==> config.mk <==
export PLATFORM = ihp-sg13g2
export DESIGN_NAME = axi4_wr_burst_monitor
export DESIGN_NICKNAME = d
export VERILOG_FILES = /design/src/rtl/axi4_track_pkg.sv /design/src/rtl/axi4_track_buf.sv /design/src/rtl/axi4_wr_burst_monitor.sv
export SDC_FILE = /design/constraint.sdc
export NUM_CORES = 1
export LEC_CHECK = 0
export ABC_AREA = 1
export BUFFER_PORTS_ARGS = -buffer_cell sg13g2_buf_2
export CAP_MARGIN = 20
export CORE_AREA = 18 18 242 245
export CTS_CLUSTER_DIAMETER = 120
export DETAILED_ROUTE_END_ITERATION = 7
export DIE_AREA = 0 0 260 263
export GPL_TIMING_DRIVEN = 0
export PLACE_DENSITY_LB_ADDON = 0.08
export REMOVE_ABC_BUFFERS = 1
export SYNTH_ARGS = -nofsm -noshare
export SYNTH_HDL_FRONTEND = slang
export SYNTH_SLANG_ARGS = --single-unit
==> constraint.sdc <==
create_clock -name axi_aclk -period 5.3 [get_ports axi_aclk]
set_input_delay 0.265 -clock axi_aclk [delete_from_list [all_inputs] [get_ports axi_aclk]]
set_output_delay 0.265 -clock axi_aclk [all_outputs]
set_load 0.02 [all_outputs]
==> src/rtl/axi4_track_pkg.sv <==
// Shared definitions for the AXI4 write-burst monitor: error bit indices and
// a priority helper that picks the lowest set error index.
package axi4_track_pkg;

  localparam int ERR_W       = 8;

  localparam int OVF         = 0;
  localparam int WLAST_EARLY = 1;
  localparam int WLAST_MISS  = 2;
  localparam int B_EARLY     = 3;
  localparam int BID         = 4;
  localparam int BRESP       = 5;
  localparam int TIMEOUT     = 6;
  localparam int W_NO_AW     = 7;

  function automatic logic [2:0] first_err_idx(input logic [ERR_W-1:0] errs);
    first_err_idx = 3'd0;
    for (int i = ERR_W - 1; i >= 0; i--) begin
      if (errs[i]) first_err_idx = 3'(i);
    end
  endfunction

endpackage

==> src/rtl/axi4_track_buf.sv <==
// Tracking buffer for outstanding write bursts: one write port, two
// combinational read ports (W stage reads the length, B stage reads the ID).
module axi4_track_buf
  import axi4_track_pkg::*;
#(
  parameter int DEPTH  = 16,
  parameter int IDSIZE = 4,
  parameter int AW     = $clog2(DEPTH)
) (
  input  logic              clk,
  input  logic              wr_en,
  input  logic [AW-1:0]     wr_addr,
  input  logic [IDSIZE-1:0] wr_id,
  input  logic [7:0]        wr_len,
  input  logic [AW-1:0]     w_addr,
  output logic [7:0]        w_len,
  input  logic [AW-1:0]     b_addr,
  output logic [IDSIZE-1:0] b_id
);

  logic [IDSIZE+7:0] mem [DEPTH];

  // NOTE: the array has no reset; an entry is only read after it has been
  // written, and the pointers that guard it are reset in the parent.
  always_ff @(posedge clk) begin
    if (wr_en) mem[wr_addr] <= {wr_id, wr_len};
  end

  assign w_len = mem[w_addr][7:0];
  assign b_id  = mem[b_addr][IDSIZE+7:8];

endmodule

==> src/rtl/axi4_wr_burst_monitor.sv <==
// Passive AXI4 write-channel protocol monitor: tracks AW/W/B ordering per
// burst and latches sticky protocol errors with first-error capture.
module axi4_wr_burst_monitor
  import axi4_track_pkg::*;
#(
  parameter int IDSIZE    = 4,
  parameter int DEPTH     = 16,
  parameter int MAX_CYCLE = 1000,
  parameter bit CHK_RESP  = 1'b1,
  parameter bit SIM_STOP  = 1'b0
) (
  input  logic                     axi_aclk,
  input  logic                     axi_aresetn,
  input  logic [IDSIZE-1:0]        axi_awid,
  input  logic [7:0]               axi_awlen,
  input  logic                     axi_awvalid,
  input  logic                     axi_awready,
  input  logic                     axi_wlast,
  input  logic                     axi_wvalid,
  input  logic                     axi_wready,
  input  logic [IDSIZE-1:0]        axi_bid,
  input  logic [1:0]               axi_bresp,
  input  logic                     axi_bvalid,
  input  logic                     axi_bready,
  input  logic                     err_clr,
  output logic [ERR_W-1:0]         err_flags,
  output logic [2:0]               err_first,
  output logic                     err_valid,
  output logic                     err_irq,
  output logic [$clog2(DEPTH):0]   outstanding
);

  localparam int AW = $clog2(DEPTH);
  localparam int PW = AW + 1;
  localparam int IW = $clog2(MAX_CYCLE + 1) + 1;

  logic [PW-1:0]     wr_ptr, w_ptr, b_ptr;
  logic [PW-1:0]     wr_ptr_nxt, b_ptr_nxt, count;
  logic [7:0]        beat_cnt;
  logic [IW-1:0]     idle_cnt;
  logic [7:0]        buf_w_len, cur_len;
  logic [IDSIZE-1:0] buf_b_id;
  logic              aw_hs, w_hs, b_hs;
  logic              full, b_early, b_pop, ovf, push;
  logic              w_empty, w_track, last_beat, w_retire;
  logic [ERR_W-1:0]  new_err;

  assign aw_hs   = axi_awvalid & axi_awready;
  assign w_hs    = axi_wvalid  & axi_wready;
  assign b_hs    = axi_bvalid  & axi_bready;

  // Pointers carry one extra wrap bit so full and empty are distinguishable.
  assign count   = wr_ptr - b_ptr;
  assign full    = (count == PW'(DEPTH));
  assign b_early = (b_ptr == w_ptr);
  assign b_pop   = b_hs & ~b_early;
  assign ovf     = aw_hs & full & ~b_pop;
  assign push    = aw_hs & ~ovf;

  // With no pending entry, a same-cycle AW supplies the length directly.
  assign w_empty   = (w_ptr == wr_ptr);
  assign w_track   = w_hs & (~w_empty | push);
  assign cur_len   = w_empty ? axi_awlen : buf_w_len;
  assign last_beat = (beat_cnt == cur_len);
  assign w_retire  = w_track & (axi_wlast | last_beat);

  assign wr_ptr_nxt = wr_ptr + PW'(push);
  assign b_ptr_nxt  = b_ptr + PW'(b_pop);

  axi4_track_buf #(
    .DEPTH  (DEPTH),
    .IDSIZE (IDSIZE)
  ) u_buf (
    .clk     (axi_aclk),
    .wr_en   (push),
    .wr_addr (wr_ptr[AW-1:0]),
    .wr_id   (axi_awid),
    .wr_len  (axi_awlen),
    .w_addr  (w_ptr[AW-1:0]),
    .w_len   (buf_w_len),
    .b_addr  (b_ptr[AW-1:0]),
    .b_id    (buf_b_id)
  );

  // NOTE: every signal driven here gets a default first so no latch can form.
  always_comb begin
    new_err              = '0;
    new_err[OVF]         = ovf;
    new_err[WLAST_EARLY] = w_track & axi_wlast & ~last_beat;
    new_err[WLAST_MISS]  = w_track & last_beat & ~axi_wlast;
    new_err[B_EARLY]     = b_hs & b_early;
    new_err[BID]         = b_pop & (axi_bid != buf_b_id);
    new_err[BRESP]       = CHK_RESP & b_hs & (axi_bresp != 2'b00);
    new_err[TIMEOUT]     = (idle_cnt == IW'(MAX_CYCLE));
    new_err[W_NO_AW]     = w_hs & w_empty & ~aw_hs;
  end

  // NOTE: state registers use non-blocking assignments so every register in
  // this block samples the pre-edge values of its peers.
  always_ff @(posedge axi_aclk or negedge axi_aresetn) begin
    if (!axi_aresetn) begin
      wr_ptr      <= '0;
      w_ptr       <= '0;
      b_ptr       <= '0;
      beat_cnt    <= '0;
      idle_cnt    <= '0;
      outstanding <= '0;
    end else begin
      wr_ptr      <= wr_ptr_nxt;
      b_ptr       <= b_ptr_nxt;
      outstanding <= wr_ptr_nxt - b_ptr_nxt;

      if (w_retire) begin
        w_ptr    <= w_ptr + PW'(1);
        beat_cnt <= '0;
      end else if (w_track) begin
        beat_cnt <= beat_cnt + 8'd1;
      end

      // err_clr also restarts the idle window so a cleared timeout is not
      // re-flagged on the very next cycle.
      if (err_clr || aw_hs || w_hs || b_hs || count == '0)
        idle_cnt <= '0;
      else if (idle_cnt != IW'(MAX_CYCLE))
        idle_cnt <= idle_cnt + IW'(1);
    end
  end

  always_ff @(posedge axi_aclk or negedge axi_aresetn) begin
    if (!axi_aresetn) begin
      err_flags <= '0;
      err_first <= '0;
      err_valid <= 1'b0;
      err_irq   <= 1'b0;
    end else if (err_clr) begin
      err_flags <= '0;
      err_first <= '0;
      err_valid <= 1'b0;
      err_irq   <= 1'b0;
    end else begin
      err_flags <= err_flags | new_err;
      err_irq   <= 1'b0;
      if (!err_valid && (|new_err)) begin
        err_first <= first_err_idx(new_err);
        err_valid <= 1'b1;
        err_irq   <= 1'b1;
      end
    end
  end

`ifndef SYNTHESIS
  if (SIM_STOP) begin : g_sim_stop
    realtime stop_at;
    logic    armed;

    always_ff @(posedge axi_aclk or negedge axi_aresetn) begin
      if (!axi_aresetn) begin
        armed   <= 1'b0;
        stop_at <= 0.0;
      end else if (!armed && err_valid) begin
        armed   <= 1'b1;
        stop_at <= $realtime + 10us;
      end else if (armed && $realtime >= stop_at) begin
        $finish;
      end
    end
  end
`endif

endmodule

==> flow_metrics.env, run 1 <==
export IMPL_tightest_slew_ns=0.3550
export IMPL_clock_latency_ns=0.29
export IMPL_cts_max_path_buffers=3
export IMPL_start_util_pct=44.62
export IMPL_postSynth_topFlopCell="sg13g2_dfrbpq_1"
export IMPL_min_period_over_period_pct=71.51
export IMPL_synth_cell_area_sq_mm=0.02226
export IMPL_final_period_minus_worst_setup_slack_ns=3.790
export IMPL_hpwlAfterDp_microns=37340
export IMPL_grt_util_all_layers_pct=9.492
export IMPL_nFillCells=2950
export IMPL_arrival_ns=3.96
export IMPL_fin_ws_ns=1.510
export IMPL_count_of_antenna_diodes_in_the_layout=0
export IMPL_timing_final_setup_violations=0
export IMPL_area_growth_syn_to_layout_pct=16.99
export IMPL_finalMaxSlewViolations=0
export IMPL_logic_depth_of_the_worst_register_to_register_path=25
export IMPL_regToRegStartpoint="w_ptr[0]"
export IMPL_wire_length_of_the_first_global_routing_pass_microns=74710
export IMPL_post_synth_cell_area_avg_sq_um=15.05
export IMPL_critical_path_required_ns=5.47
export IMPL_cts_setup_buffers=0
export IMPL_number_of_max_fanout_violations_in_the_final_report=0
export IMPL_dominant_delay_contributor_by_cell_family_on_the_critical_path="buffers and inverters"
export IMPL_clock_skew_final_ns=0.006587
export IMPL_first_pass_iters=5
export IMPL_reg2reg_to="w_ptr[3]"
export IMPL_regToRegSetupSlack_ns=1.51
export IMPL_ir_worst_vdd_v=0.003361
export IMPL_cts_root_buf="sg13g2_buf_8"
export IMPL_synth_seq_area_share_pct=53.71
export IMPL_hold_path_end="err_flags[6]"
export IMPL_fmax_mhz=263.8
export IMPL_cpMostUsedCell="sg13g2_buf_1"
export IMPL_rows=59
export IMPL_synth_top_area_cell="sg13g2_dfrbpq_1"
export IMPL_grtUsagemetal3_pct=16.53
export IMPL_timing_critical_path_fanout_max=8
export IMPL_path_buf_inv=10
export IMPL_nets=1855
export IMPL_detail_route_antenna_nets=0
export IMPL_metal4_usage_pct=0.08903
export IMPL_globalRouteOverflowTotal=0
export IMPL_standard_cell_with_the_maximum_stage_delay_on_the_critical_path="sg13g2_buf_1"
export IMPL_rsz_0062_raised_after_global_routing="false"
export IMPL_floorplan_core_area_sq_mm=0.04989
export IMPL_gp_routability_congestion=0.4878
export IMPL_clock_sinks=244
export IMPL_crit_path_max_incr_delay_ns=0.27
export IMPL_vias=10538
export IMPL_hold_path_stages=2
export IMPL_worst_hold_startpoint="err_clr"
export IMPL_route_detailed_vias_per_inst=5.768
export IMPL_antenna_found_initial=0
export IMPL_clkSlewWorstSetupHoldPaths_ns=0.03
export IMPL_post_cts_resized_instances=0
export IMPL_design_die_area_sq_mm=0.06838
export IMPL_post_route_drc_violation_count=0
export IMPL_die_width_microns=260
export IMPL_fin_total_pwr_uw=7228
export IMPL_run_status="finished clean"
export IMPL_synth_cell_type_count=31
export IMPL_kind_of_path_behind_the_tightest_hold_check="in -> reg"
export IMPL_nWellTaps=0
export IMPL_postCtsHoldBufs=0
export IMPL_cts_tree="built"
export IMPL_relSlewSlack_pct=85.84
export IMPL_static_leakage_power_uw=1.598
export IMPL_numCtsBuffers=40
export IMPL_cts_htree_levels=3
export IMPL_metal2_usage_pct=21.90
export IMPL_grt_most_used_layer="Metal2"
export IMPL_power_density_cell_area_mw_per_mm2=277.6
export IMPL_timing_setup_critical_path_class="reg -> reg"
export IMPL_vias_in_the_first_global_route=10613
export IMPL_fin_util_pct=52.20
export IMPL_endpoint_kind_of_the_worst_setup_timing_path="register"
export IMPL_layout_drive_gt1_share_pct=6.294
export IMPL_synth_ff_latch_count=244
export IMPL_max_cap_viol_count=0
export IMPL_start_kind="register"
export IMPL_wl_microns=49170
export IMPL_netlist_top_cells_area="sg13g2_dfrbpq_1 54%, sg13g2_nand2_1 12%, sg13g2_o21ai_1 9.5%"
export IMPL_dpl_cell_area_sq_mm=0.02436
export IMPL_die_h_microns=263
export IMPL_largest_net_degree_at_the_start_of_global_routing=9
export IMPL_pre_cts_slack_ns=1.490
export IMPL_fin_tns_setup_ns=0
export IMPL_portBuffers=45
export IMPL_finalHoldViolations=0
export IMPL_yosys_area_top_type_share_pct=53.71
export IMPL_post_drt_wl_per_cell_microns=26.92
export IMPL_drt_iter0_markers=498
export IMPL_fin_area_sq_mm=0.02604
export IMPL_ios=46
export IMPL_crit_cells=25
export IMPL_synth_yosys_warnings=1
export IMPL_synthesized_instance_count=1479
placed cells by master, fill, tap and decap left out, drive strengths merged, types with 17 or more instances in the layout:
cell,instances
a21oi,83
buf,246
dfrbpq,244
inv,125
nand2,376
nand2b,43
nand3,112
nor2,74
nor2b,17
nor3,34
o21ai,233
tiehi,192
xnor2,22
per-stage QoR:
stage | cells | hold WS (ns)
floorplan | 1580 | 0.2513
global route | 1827 | 0.1068
finish | 1827 | 0.1348
global placement | 1625 | 0.2616
detailed placement | 1785 | 0.2639
CTS | 1827 | 0.1098
worst max-delay path by stage:
stage / start / to / slack, ns
after floorplan: w_ptr[0] / w_ptr[3] / 2.59
after global placement: w_ptr[0] / w_ptr[3] / 0.86
after detailed placement: w_ptr[0] / w_ptr[3] / 1.49
after CTS: w_ptr[0] / w_ptr[3] / 1.47
after global routing: w_ptr[0] / w_ptr[3] / 1.12
final: w_ptr[0] / w_ptr[3] / 1.51
area by class of cell:
type,count,area [sq um],share of cell area (%)
Clock inverter,1,10.89,0.04181
Sequential cell,244,11950,45.91
Timing Repair Buffer,205,1569,6.027
Clock buffer,41,1664,6.390
Inverter,124,720.3,2.766
Multi-Input combinational cell,1020,8727,33.52
Tie cell,192,1393,5.352
cell usage after synthesis (5+ instances only):
library cell and count:
sg13g2_nor2b_1 16, sg13g2_nand3_1 112, sg13g2_dfrbpq_1 244, sg13g2_nand4_1 5, sg13g2_buf_4 5, sg13g2_nor3_1 33, sg13g2_inv_4 5, sg13g2_o21ai_1 233
sg13g2_nand2b_1 43, sg13g2_nand2_2 10, sg13g2_buf_2 13, sg13g2_buf_1 65, sg13g2_nor2_2 6, sg13g2_a21oi_1 82, sg13g2_nor2_1 68, sg13g2_buf_8 6
sg13g2_inv_1 115, sg13g2_xnor2_1 22, sg13g2_xor2_1 11, sg13g2_nand2_1 366
state kept, by name, indices dropped and copies added (netlist names):
register,cells
u_buf.mem,192
idle_cnt,11
beat_cnt,8
err_flags,8
b_ptr,5
outstanding,5
w_ptr,5
wr_ptr,5
err_first,3
err_irq,1
err_valid,1
cells by family (layout without fill, tap and decap cells):
logic type             Yosys count  in the layout  synth area share [%]
AND/OR/NAND/NOR                667            667                 23.95
AO/OA/AOI/OAI                  320            320                 13.11
flip-flops                     244            244                 53.71
buffers and inverters          214            371                 7.051
XOR/XNOR                        33             33                 2.152
other                            1            192               0.03261
routing by layer:
| layer | wire, microns | up-vias | part of all wire [%] |
|---|---|---|---|
| Metal3 | 23870 | 209 | 49 |
| Metal2 | 23790 | 4808 | 48 |
| Metal5 | 0 | - | 0 |
| Metal1 | - | 5521 | - |
| Metal4 | 1509 | 0 | 3.1 |
worst register-to-register path, stage delays in order (launching register included):
cell and delay [ns]:
sg13g2_dfrbpq_1 0.17, sg13g2_buf_1 0.16, sg13g2_buf_1 0.19, sg13g2_buf_1 0.27, sg13g2_inv_4 0.05, sg13g2_buf_1 0.16
sg13g2_buf_1 0.23, sg13g2_nand2_1 0.07, sg13g2_o21ai_1 0.05, sg13g2_nor3_1 0.09, sg13g2_nand2_1 0.11, sg13g2_buf_1 0.23
sg13g2_inv_1 0.15, sg13g2_buf_1 0.24, sg13g2_nand2_1 0.09, sg13g2_nand2_1 0.08, sg13g2_xnor2_1 0.10, sg13g2_nand2_1 0.06
sg13g2_nor2_1 0.19, sg13g2_nand3_1 0.14, sg13g2_nand2b_1 0.15, sg13g2_buf_1 0.24, sg13g2_nand2_1 0.13, sg13g2_nor2_1 0.13
sg13g2_nand2_1 0.09, sg13g2_xnor2_1 0.10
power by group:
part / internal [uW] / switching [uW]
clock network: 1000 / 550
registers: 3470 / 235
logic: 715 / 1250
Note: power is estimated with default switching activity, not from simulation.
==> run 2, diff against run 1 <==
ABC_AREA = 0   (was 1)
CORE_AREA = 18 18 243 246   (was 18 18 242 245)
DIE_AREA = 0 0 261 264   (was 0 0 260 263)
clock period = 3.6 ns   (was 5.3 ns; I/O delays follow)
==> run 2 against run 1 <==
Sequential share of layout area rose by 0.93 points. Utilization down 2.1 points. First-iteration DRC count fell by 45%. Worst setup slack worse by 1.0 ns. Routed wire length shrank 15%. Largest power group unchanged.
==> flow_metrics.env, run 2 <==
export IMPL_fin_cells=1224
export IMPL_cts_max_path_buffers=3
export IMPL_power_share_switching_pct=23.28
export IMPL_detail_route_antenna_nets=0
export IMPL_globalRouteOverflowTotal=0
export IMPL_gp_routability_congestion=0.4866
export IMPL_netlist_top_cells_area="sg13g2_dfrbpq_1 53%, sg13g2_mux2_1 18%, sg13g2_mux4_1 8.2%"
export IMPL_cts_root_buf="sg13g2_buf_8"
export IMPL_dominant_delay_contributor_by_cell_family_on_the_critical_path="buffers and inverters"
export IMPL_timing_final_setup_violations=0
export IMPL_count_of_antenna_diodes_in_the_layout=0
export IMPL_worst_hold_startpoint="axi_awid[1]"
export IMPL_fin_ws_ns=0.5086
export IMPL_numCtsBuffers=40
export IMPL_regToRegStartpoint="b_ptr[3]"
export IMPL_cts_setup_buffers=0
export IMPL_wire_length_of_the_first_global_routing_pass_microns=61840
export IMPL_mostFrequentLayoutCells="244 x sg13g2_dfrbpq_1, 224 x sg13g2_mux2_1, 192 x sg13g2_tiehi"
export IMPL_design_die_area_sq_mm=0.06890
export IMPL_power_switching_uw=2596
export IMPL_area_taken_by_multi_input_logic_gates_sq_mm=0.009177
export IMPL_final_period_minus_worst_setup_slack_ns=3.091
export IMPL_metal4_length_microns=1084
export IMPL_clock_latency_ns=0.29
export IMPL_yosys_area_top_type_share_pct=53.31
export IMPL_synth_ff_latch_count=244
export IMPL_endpoint_kind_of_the_worst_setup_timing_path="register"
export IMPL_min_period_over_period_pct=85.87
export IMPL_post_route_drc_violation_count=0
export IMPL_vias=7369
export IMPL_finalHoldViolations=0
export IMPL_start_util_pct=44.01
export IMPL_hold_path_end="u_buf.mem[10][9]"
export IMPL_cpMostUsedCell="sg13g2_buf_1"
export IMPL_floorplan_core_area_sq_mm=0.05095
export IMPL_reg2reg_to="outstanding[4]"
export IMPL_nets=1252
export IMPL_fin_total_pwr_uw=11150
export IMPL_pre_cts_slack_ns=0.4348
export IMPL_logic_depth_of_the_worst_register_to_register_path=15
export IMPL_ir_worst_vdd_v=0.005904
export IMPL_grt_util_all_layers_pct=8.002
export IMPL_vias_in_the_first_global_route=8020
export IMPL_post_synth_most_frequent_cells="244 x sg13g2_dfrbpq_1, 224 x sg13g2_mux2_1, 51 x sg13g2_xnor2_1"
export IMPL_regMostFlops="u_buf.mem"
export IMPL_cts_htree_levels=3
export IMPL_wl_metal2_microns=20740
export IMPL_finalMaxSlewViolations=0
export IMPL_antenna_found_initial=0
export IMPL_fin_tns_setup_ns=0
export IMPL_first_pass_iters=4
export IMPL_kind_of_path_behind_the_tightest_hold_check="in -> reg"
export IMPL_nWellTaps=0
export IMPL_synth_cell_area_sq_mm=0.02242
export IMPL_critical_path_required_ns=3.77
export IMPL_drt_iter0_markers=274
export IMPL_mostFrequentLayoutCell="sg13g2_dfrbpq_1"
export IMPL_sequential_cell_area_sq_mm=0.01195
export IMPL_max_cap_viol_count=0
export IMPL_post_drt_wl_per_cell_microns=34.16
export IMPL_number_of_max_fanout_violations_in_the_final_report=0
export IMPL_clock_sinks=244
export IMPL_cts_tree="built"
export IMPL_tightest_slew_ns=0.4511
export IMPL_die_h_microns=264
export IMPL_synth_seq_area_share_pct=53.31
export IMPL_power_internal_uw=8553
export IMPL_layout_drive_gt1_share_pct=9.150
export IMPL_relSlewSlack_pct=82.01
export IMPL_dp_cells=1182
export IMPL_synthesized_instance_count=925
export IMPL_nFillCells=2803
export IMPL_static_leakage_power_uw=1.745
export IMPL_synth_cell_type_count=42
export IMPL_portBuffers=45
export IMPL_crit_path_max_incr_delay_ns=0.34
export IMPL_run_status="finished clean"
export IMPL_regToRegSetupSlack_ns=0.51
export IMPL_die_width_microns=261
export IMPL_layout_top_registers="u_buf.mem (192), idle_cnt (11)"
export IMPL_clkSlewWorstSetupHoldPaths_ns=0.03
export IMPL_standard_cell_with_the_maximum_stage_delay_on_the_critical_path="sg13g2_buf_1"
export IMPL_pwr_share_comb_pct=29.3
export IMPL_fmax_mhz=323.5
export IMPL_post_synth_cell_area_avg_sq_um=24.24
export IMPL_postSynth_topFlopCell="sg13g2_dfrbpq_1"
export IMPL_wl_microns=41810
export IMPL_number_of_flip_flops_under_the_largest_register_name=192
export IMPL_seqPwrFrac_pct=50.2
export IMPL_rsz_0062_raised_after_global_routing="false"
export IMPL_post_cts_resized_instances=0
export IMPL_hold_path_stages=2
export IMPL_yosys_cell_count_top_type="sg13g2_dfrbpq_1"
export IMPL_crit_chain="buf_1 -> buf_1 -> nand2b_2 -> nand2_1 -> a221oi_1 -> o21ai_1 -> nand3_1 -> buf_1 -> buf_1 -> nand2b_2 -> nor2_2 -> buf_1 -> xor2_1 -> xor2_1 -> xnor2_1"
export IMPL_arrival_ns=3.26
export IMPL_area_growth_syn_to_layout_pct=13.82
export IMPL_power_density_cell_area_mw_per_mm2=436.9
export IMPL_route_detailed_vias_per_inst=6.020
export IMPL_postCtsHoldBufs=0
export IMPL_synth_yosys_warnings=1
export IMPL_synth_top_area_cell="sg13g2_dfrbpq_1"
export IMPL_path_buf_inv=5
export IMPL_hpwlAfterDp_microns=31470
export IMPL_timing_critical_path_fanout_max=8
export IMPL_timing_setup_critical_path_class="reg -> reg"
export IMPL_largest_net_degree_at_the_start_of_global_routing=9
export IMPL_start_kind="register"
export IMPL_ios=46
export IMPL_clockPowerShare_pct=20.5
export IMPL_wl_metal3_microns=19990
export IMPL_clock_skew_final_ns=0.01115
export IMPL_rows=60
-- run 2: cell count changes in the layout (fill, tap and decap cells not counted), sizes merged, moves of 49 or more --
cell   before  now
nand2     376   32
mux2        0  225
o21ai     233   20
inv       125   20
nand3     112   16
a21oi      83   16
buf       246  197
-- run 2: power by group through the flow --
| stage | combinational [uW] | sequential (uW) | clock, uW |
|---|---|---|---|
| 4_1_cts | 3300 | 5610 | 2310 |
| 2_1_floorplan | 2340 | 5750 | 0 |
| 3_3_place_gp | 2920 | 6000 | 0 |
| 6_report | 3270 | 5600 | 2290 |
| 5_1_grt | 3560 | 5690 | 2410 |
| 3_5_place_dp | 3280 | 5640 | 0 |
-- run 2: area by class of cell --
type                            count  share of cell area [%]
Sequential cell                   244                   46.84
Inverter                           19                  0.4195
Clock inverter                      1                 0.04266
Multi-Input combinational cell    571                   35.96
Clock buffer                       41                   6.520
Timing Repair Buffer              156                   4.756
Tie cell                          192                   5.460
-- run 2: kinds of logic (layout without fill, tap and decap cells) --
kind of cell              count (synthesis)  after routing  share of synthesized area (%)
xor gates and xnor gates                 81             81                          5.244
DFF                                     244            244                          53.31
and+or+nand+nor                         169            169                          7.008
AOI/OAI and AO/OA                        48             48                          2.306
muxes                                   273            273                          26.37
buffers and inverters                   109            217                          5.721
other                                     1            192                        0.03237
-- run 2: worst max path at each step --
stage                        start         endpoint  slack, ns  cells past startpoint
after floorplan           w_ptr[0]   outstanding[4]       0.60                     10
final                     b_ptr[3]   outstanding[4]       0.51                     15
after global placement    w_ptr[0]  u_buf.mem[8][3]      -1.00                      7
after detailed placement  b_ptr[3]   outstanding[4]       0.43                     15
after global routing      b_ptr[3]   outstanding[4]       0.22                     15
after CTS                 b_ptr[3]   outstanding[4]       0.43                     15
-- run 2: per-stage QoR --
stage	hold WS (ns)	instance area (sq um)	utilization [%]
after floorplan	0.2327	22630	-
after global routing	0.07082	25520	50.09
final	0.09842	25520	50.09
after CTS	0.07072	25520	50.09
after global placement	0.2812	23040	45.22
after detailed placement	0.2842	23840	46.80
-- run 2: per-layer routing --
| layer | global-route usage [%] | vias up | share of wire [%] |
|---|---|---|---|
| Metal2 | 18.89 | 3350 | 50 |
| Metal1 | - | 3927 | - |
| Metal4 | 0.1017 | 0 | 2.6 |
| Metal3 | 13.59 | 92 | 48 |
| Metal5 | 0 | - | 0 |
==> run 3, diff against run 2 <==
CAP_MARGIN = default   (was 20)
REMOVE_ABC_BUFFERS = default   (was 1)
==> run 3 against run 2 <==
Cell area rose by 2.8%. Total power rose by 3.2%. Utilization rose by 1.4 points. Clock power barely moved. Register-to-register slack barely moved.
==> flow_metrics.env, run 3 (synthesis gave the netlist of run 2 again) <==
export IMPL_endpoint_kind_of_the_worst_setup_timing_path="register"
export IMPL_post_drt_wl_per_cell_microns=34.38
export IMPL_die_h_microns=264
export IMPL_cts_max_path_buffers=3
export IMPL_post_cts_resized_instances=0
export IMPL_start_util_pct=44.01
export IMPL_min_period_over_period_pct=85.81
export IMPL_ir_worst_vdd_v=0.003688
export IMPL_clock_sinks=244
export IMPL_timing_critical_path_fanout_max=8
export IMPL_drt_iter0_markers=335
export IMPL_mostFrequentLayoutCell="sg13g2_dfrbpq_1"
export IMPL_max_cap_viol_count=0
export IMPL_rows=60
export IMPL_gp_routability_congestion=0.4836
export IMPL_crit_chain="buf_16 -> buf_1 -> buf_4 -> buf_1 -> mux4_1 -> xnor2_1 -> nand3b_1 -> a221oi_1 -> a21oi_2 -> nand2b_1 -> and2_1 -> buf_2 -> buf_4 -> buf_1 -> nand2_1 -> xnor2_1"
export IMPL_cts_setup_buffers=0
export IMPL_fmax_mhz=323.7
export IMPL_clockPowerShare_pct=19.9
export IMPL_timing_setup_critical_path_class="reg -> reg"
export IMPL_dpl_cell_area_sq_mm=0.02457
export IMPL_clock_skew_final_ns=0.008231
export IMPL_cts_tree="built"
export IMPL_fin_tns_setup_ns=0
export IMPL_pwr_share_comb_pct=31.6
export IMPL_wire_length_of_the_first_global_routing_pass_microns=63720
export IMPL_vias=7615
export IMPL_die_width_microns=261
export IMPL_area_growth_syn_to_layout_pct=17.05
export IMPL_cts_root_buf="sg13g2_buf_8"
export IMPL_critical_path_required_ns=3.77
export IMPL_wl_microns=43150
export IMPL_seqPwrFrac_pct=48.5
export IMPL_fin_area_sq_mm=0.02624
export IMPL_cpMostUsedCell="sg13g2_buf_1"
export IMPL_finalHoldViolations=0
export IMPL_post_route_drc_violation_count=0
export IMPL_power_switching_uw=2681
export IMPL_run_status="finished clean"
export IMPL_detail_route_antenna_nets=0
export IMPL_cts_htree_levels=3
export IMPL_finalMaxSlewViolations=0
export IMPL_final_period_minus_worst_setup_slack_ns=3.089
export IMPL_static_leakage_power_uw=1.720
export IMPL_postCtsHoldBufs=0
export IMPL_route_detailed_vias_per_inst=6.068
export IMPL_numCtsBuffers=40
export IMPL_power_density_cell_area_mw_per_mm2=438.3
export IMPL_antenna_found_initial=0
export IMPL_vias_in_the_first_global_route=8264
export IMPL_dp_cells=1213
export IMPL_power_share_switching_pct=23.31
export IMPL_portBuffers=32
export IMPL_floorplan_core_area_sq_mm=0.05095
export IMPL_grt_util_all_layers_pct=8.322
export IMPL_power_internal_uw=8820
export IMPL_arrival_ns=3.26
export IMPL_first_pass_iters=4
export IMPL_start_kind="register"
export IMPL_number_of_max_fanout_violations_in_the_final_report=0
export IMPL_nets=1283
export IMPL_ios=46
export IMPL_number_of_flip_flops_under_the_largest_register_name=192
export IMPL_largest_net_degree_at_the_start_of_global_routing=9
export IMPL_globalRouteOverflowTotal=0
export IMPL_standard_cell_with_the_maximum_stage_delay_on_the_critical_path="sg13g2_mux4_1"
export IMPL_layout_drive_gt1_share_pct=11.79
export IMPL_hpwlAfterDp_microns=32560
export IMPL_fin_cells=1255
export IMPL_count_of_antenna_diodes_in_the_layout=0
export IMPL_clkSlewWorstSetupHoldPaths_ns=0.02
export IMPL_regMostFlops="u_buf.mem"
export IMPL_timing_final_setup_violations=0
export IMPL_tightest_slew_ns=0.4731
export IMPL_kind_of_path_behind_the_tightest_hold_check="in -> reg"
export IMPL_rsz_0062_raised_after_global_routing="false"
export IMPL_design_die_area_sq_mm=0.06890
export IMPL_nFillCells=2743
export IMPL_crit_path_max_incr_delay_ns=0.39
export IMPL_nWellTaps=0
export IMPL_mostFrequentLayoutCells="244 x sg13g2_dfrbpq_1, 224 x sg13g2_mux2_1, 192 x sg13g2_tiehi"
export IMPL_clock_latency_ns=0.29
export IMPL_layout_top_registers="u_buf.mem (192), idle_cnt (11)"
export IMPL_relSlewSlack_pct=81.13
==> run 3: worst paths after layout <==
| path | startpoint | to | slack, ns | cells past startpoint |
|---|---|---|---|---|
| max in group asynchronous | axi_aresetn | idle_cnt[0] | 2.81 | 4 |
| hold / removal | err_clr | err_first[1] | 0.13 | 2 |
| setup reg to reg | w_ptr[3] | w_ptr[1] | 0.51 | 16 |
| hold reg to reg | err_flags[5] | err_flags[5] | 0.29 | 2 |
| min in group asynchronous | axi_aresetn | outstanding[4] | 0.37 | 3 |
| setup / recovery | w_ptr[3] | w_ptr[1] | 0.51 | 16 |
==> run 3: power groups by stage <==
stage	logic [uW]	clock network, uW	registers, uW
after floorplan	2840	0	5520
after global placement	3510	0	5610
after detailed placement	3650	0	5620
after CTS	3670	2300	5590
after global routing	3930	2400	5670
final	3640	2280	5580
==> run 3: cell type report <==
class	instances	area (sq um)	area share, %
Tie cell	192	1393	5.310
Timing Repair Buffer	97	762.0	2.904
Clock buffer	41	1664	6.340
Buffer	90	1176	4.480
Multi-Input combinational cell	571	9177	34.97
Sequential cell	244	11950	45.55
Clock inverter	1	10.89	0.04148
Inverter	19	107.1	0.4079
==> run 3: worst max-delay path, delay by kind of cell, from the launching register on <==
kind | cells | cell delay, ns
AND/OR/NAND/NOR | 4 | 0.39
XOR/XNOR | 2 | 0.21
buffers and inverters | 7 | 1.31
flip-flops | 1 | 0.21
multiplexers | 1 | 0.39
AO/OA/AOI/OAI | 2 | 0.47
==> run 3: per-layer routing <==
layer	vias up	global-route usage (%)	routed length (microns)
Metal3	74	13.32	19260
Metal5	-	0	7
Metal4	2	0.07628	985
Metal2	3553	20.73	22900
Metal1	3986	-	-
==> run 3: stage by stage <==
step           hold WS [ns]  util (%)  worst slack [ns]  total power, uW
2_1_floorplan        0.2770         -             1.824             8359
3_3_place_gp         0.2815     47.30             1.272             9120
3_5_place_dp         0.2815     48.22            0.4855             9266
4_1_cts              0.1007     51.51            0.4597            11560
5_1_grt             0.09832     51.51            0.2410            12000
6_report             0.1252     51.51            0.5110            11500
